**src/rtl/nibble_addsub_pkg.sv**
```systemverilog
// Shared constants, state type and index-width helper for the nibble add/sub sequencer.
package nibble_addsub_pkg;

  localparam int unsigned NIBBLE_W = 4;

  typedef enum logic [1:0] {
    IDLE,
    RUN,
    DONE
  } state_t;

  // Bits needed to index n nibbles; never returns less than 1.
  function automatic int unsigned clog2(input int unsigned n);
    int unsigned w;
    w = 0;
    for (int unsigned v = 1; v < n; v = v << 1) w++;
    return (w == 0) ? 1 : w;
  endfunction

endpackage

```
**src/rtl/nibble_addsub_unit.sv**
```systemverilog
// Combinational 4-bit add/sub stage; carry-in is separate from mode so stages chain
// through the sequencer's carry flop.
module nibble_addsub_unit
  import nibble_addsub_pkg::*;
(
  input  logic [NIBBLE_W-1:0] a,
  input  logic [NIBBLE_W-1:0] b,
  input  logic                mode,
  input  logic                c_in,
  output logic [NIBBLE_W-1:0] sum,
  output logic                c_out,
  output logic                c_msb
);

  logic [NIBBLE_W-1:0] b_eff;
  logic [NIBBLE_W:0]   full;
  logic [NIBBLE_W-1:0] low;

  always_comb begin
    b_eff = b ^ {NIBBLE_W{mode}};
    full  = {1'b0, a} + {1'b0, b_eff} + {{NIBBLE_W{1'b0}}, c_in};
    // Sum of the bits below the MSB; its top bit is the carry into the MSB.
    low   = {1'b0, a[NIBBLE_W-2:0]} + {1'b0, b_eff[NIBBLE_W-2:0]}
          + {{(NIBBLE_W-1){1'b0}}, c_in};
    sum   = full[NIBBLE_W-1:0];
    c_out = full[NIBBLE_W];
    c_msb = low[NIBBLE_W-1];
  end

endmodule

```
**src/rtl/nibble_addsub_seq.sv**
```systemverilog
// Multi-nibble add/subtract sequencer: one nibble per clock, LSB first, carry held in a flop.
// Optional signed-overflow flag enabled by defining NIBBLE_ADDSUB_SEQ_OVF_EN.
module nibble_addsub_seq
  import nibble_addsub_pkg::*;
#(
  parameter int unsigned NIBBLES = 4
) (
  input  logic                        i_clk,
  input  logic                        i_reset_n,
  input  logic                        i_valid,
  output logic                        o_ready,
  input  logic [NIBBLE_W*NIBBLES-1:0] i_a,
  input  logic [NIBBLE_W*NIBBLES-1:0] i_b,
  input  logic                        i_mode,
  output logic [NIBBLE_W*NIBBLES-1:0] o_result,
  output logic                        o_carry,
  output logic                        o_ovf,
  output logic                        o_done
);

  localparam int unsigned W        = NIBBLE_W * NIBBLES;
  localparam int unsigned IDX_W    = clog2(NIBBLES);
  localparam logic [IDX_W-1:0] IDX_LAST = IDX_W'(NIBBLES - 1);

  state_t              state;
  logic [W-1:0]        a_q;
  logic [W-1:0]        b_q;
  logic [W-1:0]        result_q;
  logic                mode_q;
  logic                carry_q;
  logic [IDX_W-1:0]    idx_q;

  logic [NIBBLE_W-1:0] st_sum;
  logic                st_c_out;
  logic                st_c_msb;

  nibble_addsub_unit u_stage (
    .a     (a_q[idx_q*NIBBLE_W +: NIBBLE_W]),
    .b     (b_q[idx_q*NIBBLE_W +: NIBBLE_W]),
    .mode  (mode_q),
    .c_in  (carry_q),
    .sum   (st_sum),
    .c_out (st_c_out),
    .c_msb (st_c_msb)
  );

  always_ff @(posedge i_clk or negedge i_reset_n) begin
    if (!i_reset_n) begin
      state    <= IDLE;
      a_q      <= '0;
      b_q      <= '0;
      result_q <= '0;
      mode_q   <= 1'b0;
      carry_q  <= 1'b0;
      idx_q    <= '0;
      o_ready  <= 1'b1;
      o_carry  <= 1'b0;
      o_done   <= 1'b0;
`ifdef NIBBLE_ADDSUB_SEQ_OVF_EN
      o_ovf    <= 1'b0;
`endif
    end else begin
      o_done <= 1'b0;
      case (state)
        IDLE: begin
          if (i_valid && o_ready) begin
            a_q     <= i_a;
            b_q     <= i_b;
            mode_q  <= i_mode;
            carry_q <= i_mode;
            idx_q   <= '0;
            o_ready <= 1'b0;
            state   <= RUN;
          end
        end
        RUN: begin
          result_q[idx_q*NIBBLE_W +: NIBBLE_W] <= st_sum;
          carry_q <= st_c_out;
          idx_q   <= idx_q + 1'b1;
          if (idx_q == IDX_LAST) begin
            state <= DONE;
`ifdef NIBBLE_ADDSUB_SEQ_OVF_EN
            o_ovf <= st_c_msb ^ st_c_out;
`endif
          end
        end
        DONE: begin
          o_done  <= 1'b1;
          o_carry <= carry_q;
          o_ready <= 1'b1;
          state   <= IDLE;
        end
        default: state <= IDLE;
      endcase
    end
  end

`ifndef NIBBLE_ADDSUB_SEQ_OVF_EN
  logic ovf_unused;
  assign ovf_unused = st_c_msb;
  assign o_ovf      = 1'b0;
`endif

  assign o_result = result_q;

endmodule

```
**config.mk**
```make
export PLATFORM = asap7
export DESIGN_NAME = nibble_addsub_seq
export DESIGN_NICKNAME = d
export VERILOG_FILES = /design/src/rtl/nibble_addsub_pkg.sv /design/src/rtl/nibble_addsub_unit.sv /design/src/rtl/nibble_addsub_seq.sv
export SDC_FILE = /design/constraint.sdc
export NUM_CORES = 1
export LEC_CHECK = 0
export ABC_AREA = 1
export BUFFER_PORTS_ARGS = -buffer_cell BUFx2_ASAP7_75t_R
export CORE_AREA = 1 1 12 12.2
export CORNER = BC
export CTS_CLUSTER_SIZE = 16
export DETAILED_ROUTE_END_ITERATION = 10
export DIE_AREA = 0 0 13 13.2
export PLACE_DENSITY_LB_ADDON = 0.05
export SLEW_MARGIN = 20
export SYNTH_ARGS = -nofsm -noshare
export SYNTH_HDL_FRONTEND = slang
export SYNTH_HIERARCHICAL = 1
export SYNTH_MINIMUM_KEEP_SIZE = 0
export SYNTH_SLANG_ARGS = --single-unit
export TNS_END_PERCENT = 20
```
**constraint.sdc**
```tcl
# times in ps, capacitances in fF
create_clock -name i_clk -period 260 [get_ports i_clk]
set_input_delay 65 -clock i_clk [delete_from_list [all_inputs] [get_ports i_clk]]
set_output_delay 65 -clock i_clk [all_outputs]
set_load 0.5 [all_outputs]
```
# == Word-level counts from Yosys, hierarchy flattened ==
# Index checks and enable logic that the tools add are counted.
# op_classes
addsub,4
eq_ne,5
n_shift,4
mux,11
bitwise_logic,1
reduce_logical,8
# ops
cell,n
$neg 4->34,1
$shift 4x34->16 const A,1
$shiftx 4x34->16,1
$shiftx 16x5->4,2
$bwmux 16,1
$pmux 2 s2,2
$reduce_and 2->1,4
$mux 2,3
$add 4x4->5,1
$add 5x1->5,1
$eq 2x2->1 const B,2
$ne 2x2->1 const B,2
$pmux 1 s2,2
$reduce_bool 2->1,2
$xor 4x4->4,1
$mux 1,3
$add 2x1->2 const B,1
$eq 2x1->1 const B,1
$logic_not 2->1,1
$logic_and 1x1->1,1
# word_totals
ff_bits,57
input_bits,36
output_inout_bits,20

# == Depth between registers and ports, before layout ==
# Gate-level depths: netlist of the first run.
# logic_depth
depth_word,6
mapped_depth,14

# == Cells and area by module ==
# Netlist of the first run, hierarchy kept.
# modules_own_cells
module,n_inst,cells_per_inst,area_per_inst_um2
nibble_addsub_seq,1,320,44.134
nibble_addsub_unit,1,25,3.003

# == Least setup slack after synthesis of the first run ==
# OpenSTA, ideal clock, no wires.
# synth_path
kind,register to register
from,reg idx_q[0]
to,"reg result_q[10], in the netlist o_result[10]"
t_arrival_ps,267.8
path_slack_ps,-23.1
path_stages_with_launch,14
path_buffers,2
synth_period_minus_slack_ps,283.1
path_cell_list,DFFASRHQNx1 -> BUFx6f -> NOR2x1 -> BUFx6f -> AOI22x1 -> NAND2x1 -> XOR2x2 -> FAx1 -> INVx1 -> FAx1 -> INVx1 -> XOR2x2 -> INVx1 -> OAI21x1
# synth_via
elab_chain_cells,6
# synth_rtl
element,line_no,source
from (decl),nibble_addsub_seq.sv:31,logic [IDX_W-1:0] idx_q;
from (signal assigned),nibble_addsub_seq.sv:79,idx_q <= idx_q + 1'b1;
$shiftx 16x5->4,nibble_addsub_seq.sv:39,".b (b_q[idx_q*NIBBLE_W +: NIBBLE_W]),"
$xor 4x4->4,nibble_addsub_unit.sv:20,b_eff = b ^ {NIBBLE_W{mode}};
$add 4x4->5 (*),nibble_addsub_unit.sv:21,"full = {1'b0, a} + {1'b0, b_eff} + {{NIBBLE_W{1'b0}}, c_in};"
$add 5x1->5 (*),nibble_addsub_unit.sv:21,
named net st_sum[2],nibble_addsub_seq.sv:33,logic [NIBBLE_W-1:0] st_sum;
$shiftx 4x34->16 (*),nibble_addsub_seq.sv:77,result_q[idx_q*NIBBLE_W +: NIBBLE_W] <= st_sum;
$bwmux 16 (*),nibble_addsub_seq.sv:77,
"to (signal, indexed assignment)",nibble_addsub_seq.sv:77,
to (decl),nibble_addsub_seq.sv:28,logic [W-1:0] result_q;
# Mark *: on every way through the listed nets, which the timed path passes. The rest lies on a longest branch.
# A chain may end at the register's enable or synchronous reset.

# == Worst setup path in the final report of the first run ==
# layout_path
from,reg idx_q[0]
to,"reg result_q[3], in the netlist o_result[3]"
# The elaborated chain is that of the path after synthesis.

==> results of run 1 <==
## what timing repair did
| item | 4_1_cts | 5_1_grt |
|---|---|---|
| setup endpoints to repair | 7 | 12 |
| resized for setup | 0 | 6 |
| setup buffers | 1 | 3 |
| pin swaps | 1 | 10 |
## worst max path at each step
| stage | to | slack, ps | depth (start not counted) | from |
|---|---|---|---|---|
| 2_1_floorplan | o_result[14]$_DFFE_PN0P_ | -4 | 13 | idx_q[0]$_DFFE_PN0P_ |
| 3_3_place_gp | o_result[2]$_DFFE_PN0P_ | 3 | 12 | idx_q[0]$_DFFE_PN0P_ |
| 3_5_place_dp | o_result[2]$_DFFE_PN0P_ | -0.9 | 12 | idx_q[1]$_DFFE_PN0P_ |
| 4_1_cts | o_result[2]$_DFFE_PN0P_ | -2 | 12 | idx_q[1]$_DFFE_PN0P_ |
| 5_1_grt | o_result[11]$_DFFE_PN0P_ | -6 | 13 | idx_q[0]$_DFFE_PN0P_ |
| 6_report | o_result[3]$_DFFE_PN0P_ | 5 | 13 | idx_q[0]$_DFFE_PN0P_ |
## layout make-up
cell class / count / area (µm²)
flip-flops and latches: 57 / 21.61
tie cells: 58 / 2.537
inverters: 104 / 4.724
fillers: 719 / 62.40
clock buffers: 16 / 2.114
well taps: 82 / 2.391
repair buffers: 74 / 6.094
multi-input cells: 171 / 19.48
## per-layer routing
layer,track usage,up-vias
M1,-,1216
M2,0.1464,1572
M3,0.1142,100
M4,0.02665,40
M5,0.03206,0
M6,0,0
M7,0,-
## placed cells by master, fill, tap and decap left out, drive strengths merged, types with 8 or more instances in the layout
cell and instances:
TIEHI 57, BUF 90, NAND2 68, DFFASRHQN 57, XOR2 8, AOI22 17
OAI21 59, NOR2 10, INV 104
## worst max-delay path, cell delays in order, from the launching register on
cell and delay [ps]:
DFFASRHQNx1 43, BUFx6f 20, AND2x6 20, AOI22x1 11, NAND2x1 8, XOR2x2 26
FAx1 16, BUFx3 22, NAND2x2 10, OAI21x1 10, OAI21x1 13, XOR2x1 18
INVx2 12, OAI21x1 10
## where the power goes
part / leakage (nW) / total (mW) / internal [mW] / switching (mW)
logic: 19.5 / 1.44 / 0.561 / 0.878
registers: 6.36 / 0.566 / 0.516 / 0.0503
clock network: 1.76 / 0.323 / 0.203 / 0.120
## synthesized netlist by cell type (all sizes together)
cell type	n	share of area
AND2	2	0.0056
AO21	2	0.0037
AOI21	2	0.0049
AOI22	17	0.053
BUF	11	0.031
DFFASRHQN	57	0.46
FA	2	0.0087
INV	104	0.099
NAND2	68	0.13
NAND3	1	0.0034
NOR2	10	0.025
OAI21	59	0.15
TIEHI	1	0.00093
TIELO	1	0.00093
XOR2	8	0.028
## cells by family (layout without fill, tap and decap cells)
| logic type | after synthesis | after routing |
|---|---|---|
| and+or+nand+nor | 81 | 81 |
| xor gates and xnor gates | 8 | 8 |
| AOI/OAI and AO/OA | 80 | 80 |
| adders and majority gates | 2 | 2 |
| DFF | 57 | 57 |
| other | 2 | 58 |
| buffers and inverters | 115 | 194 |
## sequential cells by signal, summed over array words and instances, names as in the netlist
signal / flops
o_done: 1
o_ready: 1
b_q: 16
idx_q: 2
state: 2
a_q: 16
o_carry: 1
mode_q: 1
carry_q: 1
o_result: 16
## per-stage QoR
step	hold WS, ps	utilization
5_1_grt	24.89	0.4858
6_report	28.98	0.4858
4_1_cts	27.72	0.4819
2_1_floorplan	39.21	-
3_3_place_gp	49.17	0.4638
3_5_place_dp	49.19	0.4638
==> results by group, run 1 <==
Run
  – Max-cap violation count: 0

Yosys
  – Mapped Cells: 345
  – Post-synthesis simple-gate area fraction: 0.1661
  – Post-Syn Area per Cell: ~0.14 µm²
  – Compound-Gate Fraction of Synth Area: 0.2072
  – Register bit total from synthesis: 57
  – Main combinational cell family by area after synthesis: compound AO/OA/AOI/OAI gates
  – Unique masters post-synth: 24
  – Synthesized area: 47.14 µm²
  – Ys Warns: 33
  – Synthesized-area fraction occupied by adder cells: 0.008661
  – Post-synthesis xor/xnor area fraction: 0.02753
  – Post-synthesis sequential area ratio: 0.4584

Worst hold path
  – Hold Crit Endpoint: a_q[1]$_DFFE_PN0P_
  – Worst Hold Depth: 3
  – Hold path startpoint: i_a[1]
  – Min-Delay Path Class: input port to flip-flop

Global routing
  – First-pass GRT wire length: between 1000 and 1500 µm
  – Vias in the first global route: 3008
  – Global Route Usage Sum: 0.06401
  – Largest net degree at the start of global routing: 42
  – Grt total ovfl: 0

Critical path
  – Worst Setup End Kind: flip-flop
  – Flop2flop setup slack: 5 ps
  – Critical Path AT: 286 ps
  – CP Launch Type: flip-flop
  – FF-to-FF Start: idx_q[0]$_DFFE_PN0P_
  – Worst reg2reg endpoint: o_result[3]$_DFFE_PN0P_
  – Path type of the worst setup path: flip-flop to flip-flop
  – Reg2reg path depth: 13
  – Required time of the critical path: 292 ps
  – Crit-path max FO: 7

STA
  – Post-layout min period: about 250 ps
  – RSZ-0062 raised after global routing: yes
  – Final setup viols: 0
  – Tightest Pin Transition: around 100 ps
  – Crit share post-route: 0.9799
  – Final Hold Viols: 0
  – Relative slew slack: 0.6752
  – Clk_skew: 2.820 ps
  – Achievable frequency: 3.925 GHz
  – Max-slew violation count: 0
  – Setup ws final: between 5 and 6 ps
  – Fin Setup TNS: 0 ps

Die
  – Starting density of the core: 0.3884
  – Die height: 13.20 µm
  – Die Footprint: 171.6 µm²
  – Die extent in x: 13 µm
  – Row cnt: 41
  – Core area: about 120 µm²
  – I/O Pins: 56

Placement
  – Dpl ws: -0.9318 ps
  – Routability Congestion: approximately 0.5
  – DP Wirelength: around 620 µm
  – Cells after DPL: 542
  – Area after DPL: 56.28 µm²
  – I/O Buffers: 54

Power
  – PwrDens: 39480 nW/µm²
  – Peak VDD IR: between 20000 and 25000 µV
  – Overall Power: around 2.3 mW
  – LEAKAGE: 27.61 nW

Routing
  – Vias/cell: 5.210
  – Drt wl/cell: around 1.4 µm
  – Wl on M2: approximately 330 µm
  – Drt pass-1 iters: 2
  – DRC errors left: 0
  – Initial drt markers: 54
  – Via count: 2928
  – Routed wl M3: 384 µm
  – Drt total wl: 811 µm
  – DR top layer: M5
  – Final ANT Viol Nets: 0
  – Detail Route M4 WL: 60 µm

Cells and area
  – Share of cells above drive strength 1: 0.2458
  – Finished Layout Cells: around 560
  – Synthesis-to-layout area growth: 25.05%
  – Layout Nets: 513
  – Final instance area: 58.95 µm²
  – Ant. Diodes: 0

Clock network
  – CTS Buf Count: 9
  – CTS Hold Bufs: 0
  – H-tree depth: 3
  – Clock transition at the registers of the reported paths: 15 ps
  – CTS Root Cell: BUFx4
  – CTS tree: built
  – Clock Path Buffers: 2
  – TritonCTS Sinks: 57
  – Worst-skew pair later-pin latency: 46 ps

Run status
  – Status: finished clean
(Power assumes the default switching activity.)
==> run 2: changes to the inputs <==
CTS_BUF_LIST = BUFx2_ASAP7_75t_R   (was default)
==> run 2 against run 1 <==
Global-route usage fell by 0.070 points. Non-clock buffer count grew 2. Design area decreased by 1.5%. Highest routed layer unchanged. Via count up 0.17%. Clock-buffer cell count decreased by 5. Hold slack worse by 0.96 ps. Cell count up 0.36%. Critical endpoint unchanged. Register-to-register slack worse by 3 ps.
==> results by group, run 2 (synthesized netlist as in run 1, its figures left out) <==
Routing
  – Vias/cell: 5.200 (-0.18%)
  – Via count: 2933 (+0.17%)
  – Final ANT Viol Nets: 0 (unchanged)
  – Drt total wl: 810 µm (-0.12%)
  – Initial drt markers: 35 (-35%)
  – DRC errors left: 0 (unchanged)
  – Drt wl/cell: 1.436 µm (-0.48%)
  – Drt pass-1 iters: 2 (unchanged)

Critical path
  – Critical Path AT: 288 ps (about the same)
  – Worst Setup End Kind: flip-flop
  – Path type of the worst setup path: flip-flop to flip-flop
  – CP Launch Type: flip-flop
  – Required time of the critical path: 290 ps (-2 ps)
  – Crit-path max FO: 7 (unchanged)

Power
  – PwrDens: 38090 nW/µm² (-3.5%)
  – Switching power of the nets: 1.054 mW (+0.59%)
  – Peak VDD IR: 23820 µV (-1.9%)
  – Int Pwr: 1.157 mW (-9.6%)
  – LEAKAGE: 26.57 nW (-3.7%)
  – Clock network fraction of total power: 0.082 (-0.057)
  – Switching share of power: 0.4767 (+0.02653)
  – Combinational power share: 0.663 (+0.045)
  – Sequential fraction of design power: 0.255 (+0.012)

Cells and area
  – Commonest non-fill, non-tap cell in the layout: INVx1
  – Post-layout util: 0.4783 (-0.007449)
  – Most frequent cells in the layout: INVx1, BUFx2, NAND2x1, OAI21x1
  – Ant. Diodes: 0 (unchanged)
  – Synthesis-to-layout area growth: 23.14%
  – Share of cells above drive strength 1: 0.2469 (+0.001055)
  – Layout Nets: 515 (+0.39%)

Global routing
  – First-pass GRT wire length: 1362 µm (-0.51%)
  – Vias in the first global route: 3000 (-0.27%)
  – Grt total ovfl: 0 (unchanged)
  – Global Route Usage Sum: 0.06331 (-0.0006953)
  – Largest net degree at the start of global routing: 42 (unchanged)

Die
  – Die height: 13.20 µm (unchanged)
  – Row cnt: 41 (unchanged)
  – Core area: 121.3 µm² (unchanged)
  – I/O Pins: 56 (unchanged)
  – Die Footprint: 171.6 µm² (unchanged)
  – Starting density of the core: 0.3884 (unchanged)
  – Die extent in x: 13 µm (unchanged)

Run
  – Max-cap violation count: 0 (unchanged)

STA
  – Relative slew slack: 0.6751 (about the same)
  – Achievable frequency: 3.881 GHz (-1.1%)
  – RSZ-0062 raised after global routing: yes
  – Setup ws final: 2.351 ps (-2.878 ps)
  – Crit share post-route: 0.9910 (+0.01107)
  – Clk_skew: 3.568 ps (+0.7479 ps)
  – Fin Setup TNS: 0 ps (unchanged)
  – Final Hold Viols: 0 (unchanged)
  – Post-layout min period: 257.6 ps (+2.878 ps)
  – Max-slew violation count: 0 (unchanged)
  – Tightest Pin Transition: 104.0 ps (+0.05182 ps)
  – Final setup viols: 0 (unchanged)

Clock network
  – CTS Root Cell: BUFx2
  – CTS Buf Count: 9 (unchanged)
  – CTS tree: built
  – Clock transition at the registers of the reported paths: 22 ps (+8 ps)
  – Clock Path Buffers: 2 (unchanged)
  – TritonCTS Sinks: 57 (unchanged)
  – CTS Hold Bufs: 0 (unchanged)
  – H-tree depth: 3 (unchanged)
  – Worst-skew pair later-pin latency: 45 ps (about the same)

Placement
  – Routability Congestion: 0.5136 (unchanged)
  – I/O Buffers: 54 (unchanged)
  – DP Wirelength: 624.9 µm (unchanged)
  – Dpl ws: -0.9318 ps (unchanged)

Worst hold path
  – Min-Delay Path Class: input port to flip-flop

Run status
  – Status: finished clean
[run 2: cell type report]
cell class                 count  area (µm²)
timing repair buffer          76       6.269
clock buffer                  11      0.8019
multi-input combinational    171       19.42
sequential                    57       21.61
fill                         728       63.31
inverter                     104       4.724
tap                           82       2.391
tie                           58       2.537
clock inverter                 5      0.2916
[run 2: final timing paths]
path | startpoint | to | slack (ps) | depth (start not counted)
setup / recovery | idx_q[0]$_DFFE_PN0P_ | o_result[3]$_DFFE_PN0P_ | 2 | 13
setup reg to reg | idx_q[0]$_DFFE_PN0P_ | o_result[3]$_DFFE_PN0P_ | 2 | 13
hold reg to reg | o_result[0]$_DFFE_PN0P_ | o_result[0]$_DFFE_PN0P_ | 49 | 3
max in group asynchronous | i_reset_n | b_q[8]$_DFFE_PN0P_ | 158 | 2
hold / removal | i_a[6] | a_q[6]$_DFFE_PN0P_ | 28 | 3
min in group asynchronous | i_reset_n | o_result[4]$_DFFE_PN0P_ | 33 | 1
[run 2: power by group through the flow]
stage               Combinational, mW  Sequential [mW]  Clock, mW
floorplan                        1.18            0.571          0
CTS                              1.41            0.565      0.187
global route                     1.55            0.571      0.200
global placement                 1.39            0.574          0
finish                           1.47            0.564      0.181
detailed placement               1.40            0.576          0
[run 2: worst max-delay path, cell delays in order, from the launching register on]
cell and delay [ps]:
DFFASRHQNx1 44, BUFx6f 20, AND2x6 20, AOI22x1 11
NAND2x1 8, XOR2x2 26, FAx1 16, BUFx3 21
NOR2x1 12, NOR2x2 11, OAI21x1 12, XOR2x1 18
INVx2 12, OAI21x1 10
[run 2: timing repair]
action | CTS | global route
setup buffers | 1 | 5
gates cloned | 0 | 0
gates resized for setup | 1 | 2
endpoints found under the setup margin | 7 | 12
pin swaps | 1 | 10
[run 2: metal layers]
metal  wire (µm)  GRT usage  up-vias
M1             -          -     1219
M2           325     0.1455     1575
M3           385     0.1135      100
M4            54    0.02311       39
M5            44    0.03347        0
M6             0          0        0
M7             0          0        -
[run 2: through the flow]
step                power, mW  hold WS, ps  instance area [µm²]  std cells
finish                  2.211        28.02                58.04        564
detailed placement      1.971        49.19                56.28        542
global route            2.322        23.13                58.04        564
CTS                     2.162        25.95                57.47        559
global placement        1.964        49.17                56.28        542
floorplan               1.747        39.21                49.67        401
==> run 3: changes to the inputs <==
ABC_AREA = default   (was 1)
CORE_AREA = 1 1 11.7 11.9   (was 1 1 12 12.2)
DIE_AREA = 0 0 12.7 12.9   (was 0 0 13 13.2)
==> run 3 against run 2 <==
The flow now finishes with violations (setup timing). First-iteration DRC count grew 97%. Global-route usage increased by 0.061 points. Sequential power up 24%. Non-clock buffer count is 1 higher. Cell count is 7.3% lower. Routed wire length down 0.62%. Synthesized cell count down 9.3%. Hold slack gained 2.9 ps. Register-to-register slack got worse by 23 ps.
==> results by group, run 3 <==
Critical path
  – CP Launch Point: idx_q[1]$_DFFE_PN0P_
  – Flop2flop setup slack: -21 ps (-23 ps)
  – Worst Setup End Kind: flip-flop
  – Required time of the critical path: 300 ps (+11 ps)
  – Critical Path AT: 321 ps (+34 ps)
  – CP delay by family, top: adder cells
  – Crit path largest cell delay: 51 ps (+7 ps)
  – CP Launch Type: flip-flop
  – Critical path depth: 13 (unchanged)
  – Path type of the worst setup path: flip-flop to flip-flop
  – Crit-path max FO: 4 (-3)
  – Crit path buf inv count: 2 (-1)
  – Critical path, cell by cell: BUFx3, NOR2x1, AO21x1, AO21x1, XOR2x2, FAx1, INVx1, FAx1, AND2x2, MAJx2, NOR2x1, OR3x1, OA211x2
  – Worst reg2reg endpoint: carry_q$_DFFE_PN0P_
  – Reg2reg path depth: 13 (unchanged)
  – Critical Path End: carry_q$_DFFE_PN0P_
  – FF-to-FF Start: idx_q[1]$_DFFE_PN0P_
  – CP max stage cell: DFFASRHQNx1

STA
  – Crit share post-route: 1.080 (+0.08936)
  – Hold WS: 30.87 ps (+2.854 ps)
  – Post-layout min period: 280.9 ps (+23.23 ps)
  – RSZ-0062 raised after global routing: yes
  – Tightest Pin Transition: 120.4 ps (+16.41 ps)
  – Relative slew slack: 0.6238 (-0.05130)
  – Final Hold Viols: 0 (unchanged)
  – Setup ws final: -20.88 ps (-23.23 ps)
  – Clk_skew: 3.903 ps (+0.3352 ps)
  – Max-slew violation count: 0 (unchanged)
  – Final setup viols: 9 (+9)
  – Achievable frequency: 3.560 GHz (-8.3%)

Placement
  – Routability Congestion: 0.5383 (+4.8%)
  – DP Wirelength: 605 µm (-3.2%)
  – Cells after DPL: 506 (-6.6%)
  – Area after DPL: 53.13 µm² (-5.6%)
  – I/O Buffers: 54 (unchanged)

Cells and area
  – Commonest non-fill, non-tap cell in the layout: BUFx2
  – FF+latch area: 21.61 µm² (unchanged)
  – Layout Nets: 476 (-7.6%)
  – Finished Layout Cells: 523 (-7.3%)
  – Most frequent cells in the layout: BUFx2, DFFASRHQNx1, TIEHIx1, INVx1, NOR2x1
  – Final instance area: 54.47 µm² (-6.2%)
  – Ant. Diodes: 0 (unchanged)
  – Synthesis-to-layout area growth: 22.77%
  – Multi-input logic area: 18.52 µm² (-4.7%)
  – Fillers: 632 (-13%)
  – Share of cells above drive strength 1: 0.3567 (+0.1098)

Clock network
  – TritonCTS Sinks: 57 (unchanged)
  – CTS Buf Count: 9 (unchanged)
  – CTS Root Cell: BUFx2
  – Clock transition at the registers of the reported paths: 22 ps (about the same)
  – H-tree depth: 3 (unchanged)
  – CTS tree: built
  – Clock Path Buffers: 2 (unchanged)
  – Worst-skew pair later-pin latency: 44 ps (about the same)

Power
  – Sequential fraction of design power: 0.294 (+0.039)
  – Clock network fraction of total power: 0.076 (-0.006)
  – Int Pwr: 1.454 mW (+26%)
  – Switching share of power: 0.3914 (-0.08528)
  – Overall Power: 2.388 mW (+8.0%)
  – PwrDens: 43850 nW/µm² (+15%)
  – Combinational power share: 0.630 (-0.033)
  – LEAKAGE: 25.10 nW (-5.5%)
  – Switching power of the nets: 934.8 µW (-11%)
  – Peak VDD IR: 12400 µV (-48%)

Yosys
  – Asr flop ratio synth: 1.000 (unchanged)
  – Commonest cells in the netlist: DFFASRHQNx1, INVx1, NOR2x1
  – Ys Warns: 33 (unchanged)
  – Synthesized area: 44.37 µm² (-5.9%)
  – Post-synthesis sequential area ratio: 0.4870 (+0.02862)
  – Post-Syn Area per Cell: 0.1417 µm² (+3.7%)
  – Register bit total from synthesis: 57 (unchanged)
  – Most frequent cell after synthesis: DFFASRHQNx1
  – Unique masters post-synth: 33 (+38%)
  – Area leader, netlist: DFFASRHQNx1
  – Synth top area cells: DFFASRHQNx1, NOR2x1, AO21x1, INVx1, AO21x2
  – Top FF cell, synth: DFFASRHQNx1
  – Top-area cell type share of the netlist area: 0.4870 (+0.02862)
  – Mapped Cells: 313 (-9.3%)

Global routing
  – Largest net degree at the start of global routing: 37 (-12%)
  – First-pass GRT wire length: 1348 µm (-1.0%)
  – Grt total ovfl: 0 (unchanged)
  – Global Route Usage Sum: 0.06392 (+0.0006059)
  – Vias in the first global route: 2889 (-3.7%)

Routing
  – Drt wl/cell: 1.539 µm (+7.2%)
  – Via count: 2947 (+0.48%)
  – Drt total wl: 805 µm (-0.62%)
  – DRC errors left: 0 (unchanged)
  – Vias/cell: 5.635 (+8.4%)
  – Drt pass-1 iters: 3 (+1)
  – Final ANT Viol Nets: 0 (unchanged)
  – Initial drt markers: 69 (+97%)

Die
  – Row cnt: 40 (-2.4%)
  – Core area: 114.9 µm² (-5.3%)
  – I/O Pins: 56 (unchanged)
  – Die extent in x: 12.70 µm (-2.3%)
  – Starting density of the core: 0.3862 (-0.002272)
  – Die Footprint: 163.8 µm² (-4.5%)
  – Die height: 12.90 µm (-2.3%)

Run
  – Max-cap violation count: 0 (unchanged)

Run status
  – Failing checks: setup timing
  – Status: complete, but fails checks

Worst hold path
  – Min-Delay Path Class: input port to flip-flop
  – Worst Hold Depth: 2 (-1)
-- run 3: cell types whose count changed after synthesis, sizes merged, moves of 3 or more --
cell,delta
BUF,+8
INV,-54
AND2,+5
NAND2,-49
OAI21,-58
AO21,+59
XOR2,-6
OA21,+11
OA211,+11
NOR2,+36
AOI22,-17
OR3,+4
XNOR2,+6
OR4,+3
-- run 3: timing repair --
item                       in CTS  in global routing
setup buffers                   0                  1
hold buffers                    0                  0
setup endpoints to repair       9                 13
pin swaps                       2                  1
gates resized for setup         3                  1
hold endpoints to repair        0                  0
-- run 3: how the worst min path moves through the flow --
| stage | endpoint | slack (ps) | startpoint |
|---|---|---|---|
| 4_1_cts | a_q[1]$_DFFE_PN0P_ | 28 | i_a[1] |
| 3_3_place_gp | o_result[4]$_DFFE_PN0P_ | 48 | o_result[4]$_DFFE_PN0P_ |
| 5_1_grt | a_q[4]$_DFFE_PN0P_ | 27 | i_a[4] |
| 3_5_place_dp | o_result[4]$_DFFE_PN0P_ | 48 | o_result[4]$_DFFE_PN0P_ |
| 6_report | a_q[1]$_DFFE_PN0P_ | 31 | i_a[1] |
| 2_1_floorplan | o_ready$_DFFE_PN1P_ | 39 | i_reset_n |
-- run 3: layer usage --
metal | track usage | wire (µm) | up-vias
M1 | - | - | 1182
M2 | 0.1402 | 330 | 1610
M3 | 0.1227 | 384 | 118
M4 | 0.02213 | 51 | 37
M5 | 0.03079 | 38 | 0
M6 | 0 | 0 | 0
M7 | 0 | 0 | -
-- run 3: area by class of cell --
| class | instances | share of cell area |
|---|---|---|
| Timing Repair Buffer | 77 | 0.1130 |
| Clock inverter | 5 | 0.005353 |
| Clock buffer | 11 | 0.01472 |
| Sequential cell | 57 | 0.3967 |
| Tie cell | 58 | 0.04657 |
| Inverter | 50 | 0.04095 |
| Tap cell | 80 | 0.04283 |
| Multi-Input combinational cell | 185 | 0.3399 |
-- run 3: logic make-up after synthesis --
family | after synthesis | share of synthesized area
fa+ha+maj | 4 | 0.01512
buf+inv | 69 | 0.09563
other cells | 2 | 0.001972
compound gates | 89 | 0.2014
xor+xnor | 8 | 0.02958
simple gates | 84 | 0.1692
flops | 57 | 0.4870
-- run 3: metrics by stage --
stage	setup TNS (ps)	utilization	setup slack, ps
5_1_grt	-215.6	0.4741	-29.16
3_3_place_gp	-77.20	0.4624	-17.35
6_report	-129.4	0.4741	-20.88
3_5_place_dp	-94.39	0.4624	-19.21
2_1_floorplan	-176.6	-	-36.48
4_1_cts	-83.55	0.4728	-20.83
-- run 3: power by group through the flow --
stage / sequential, mW / clock, mW / combinational, mW
2_1_floorplan: 0.702 / 0 / 1.26
3_3_place_gp: 0.716 / 0 / 1.48
3_5_place_dp: 0.715 / 0 / 1.48
4_1_cts: 0.705 / 0.188 / 1.50
5_1_grt: 0.715 / 0.198 / 1.59
6_report: 0.702 / 0.182 / 1.50
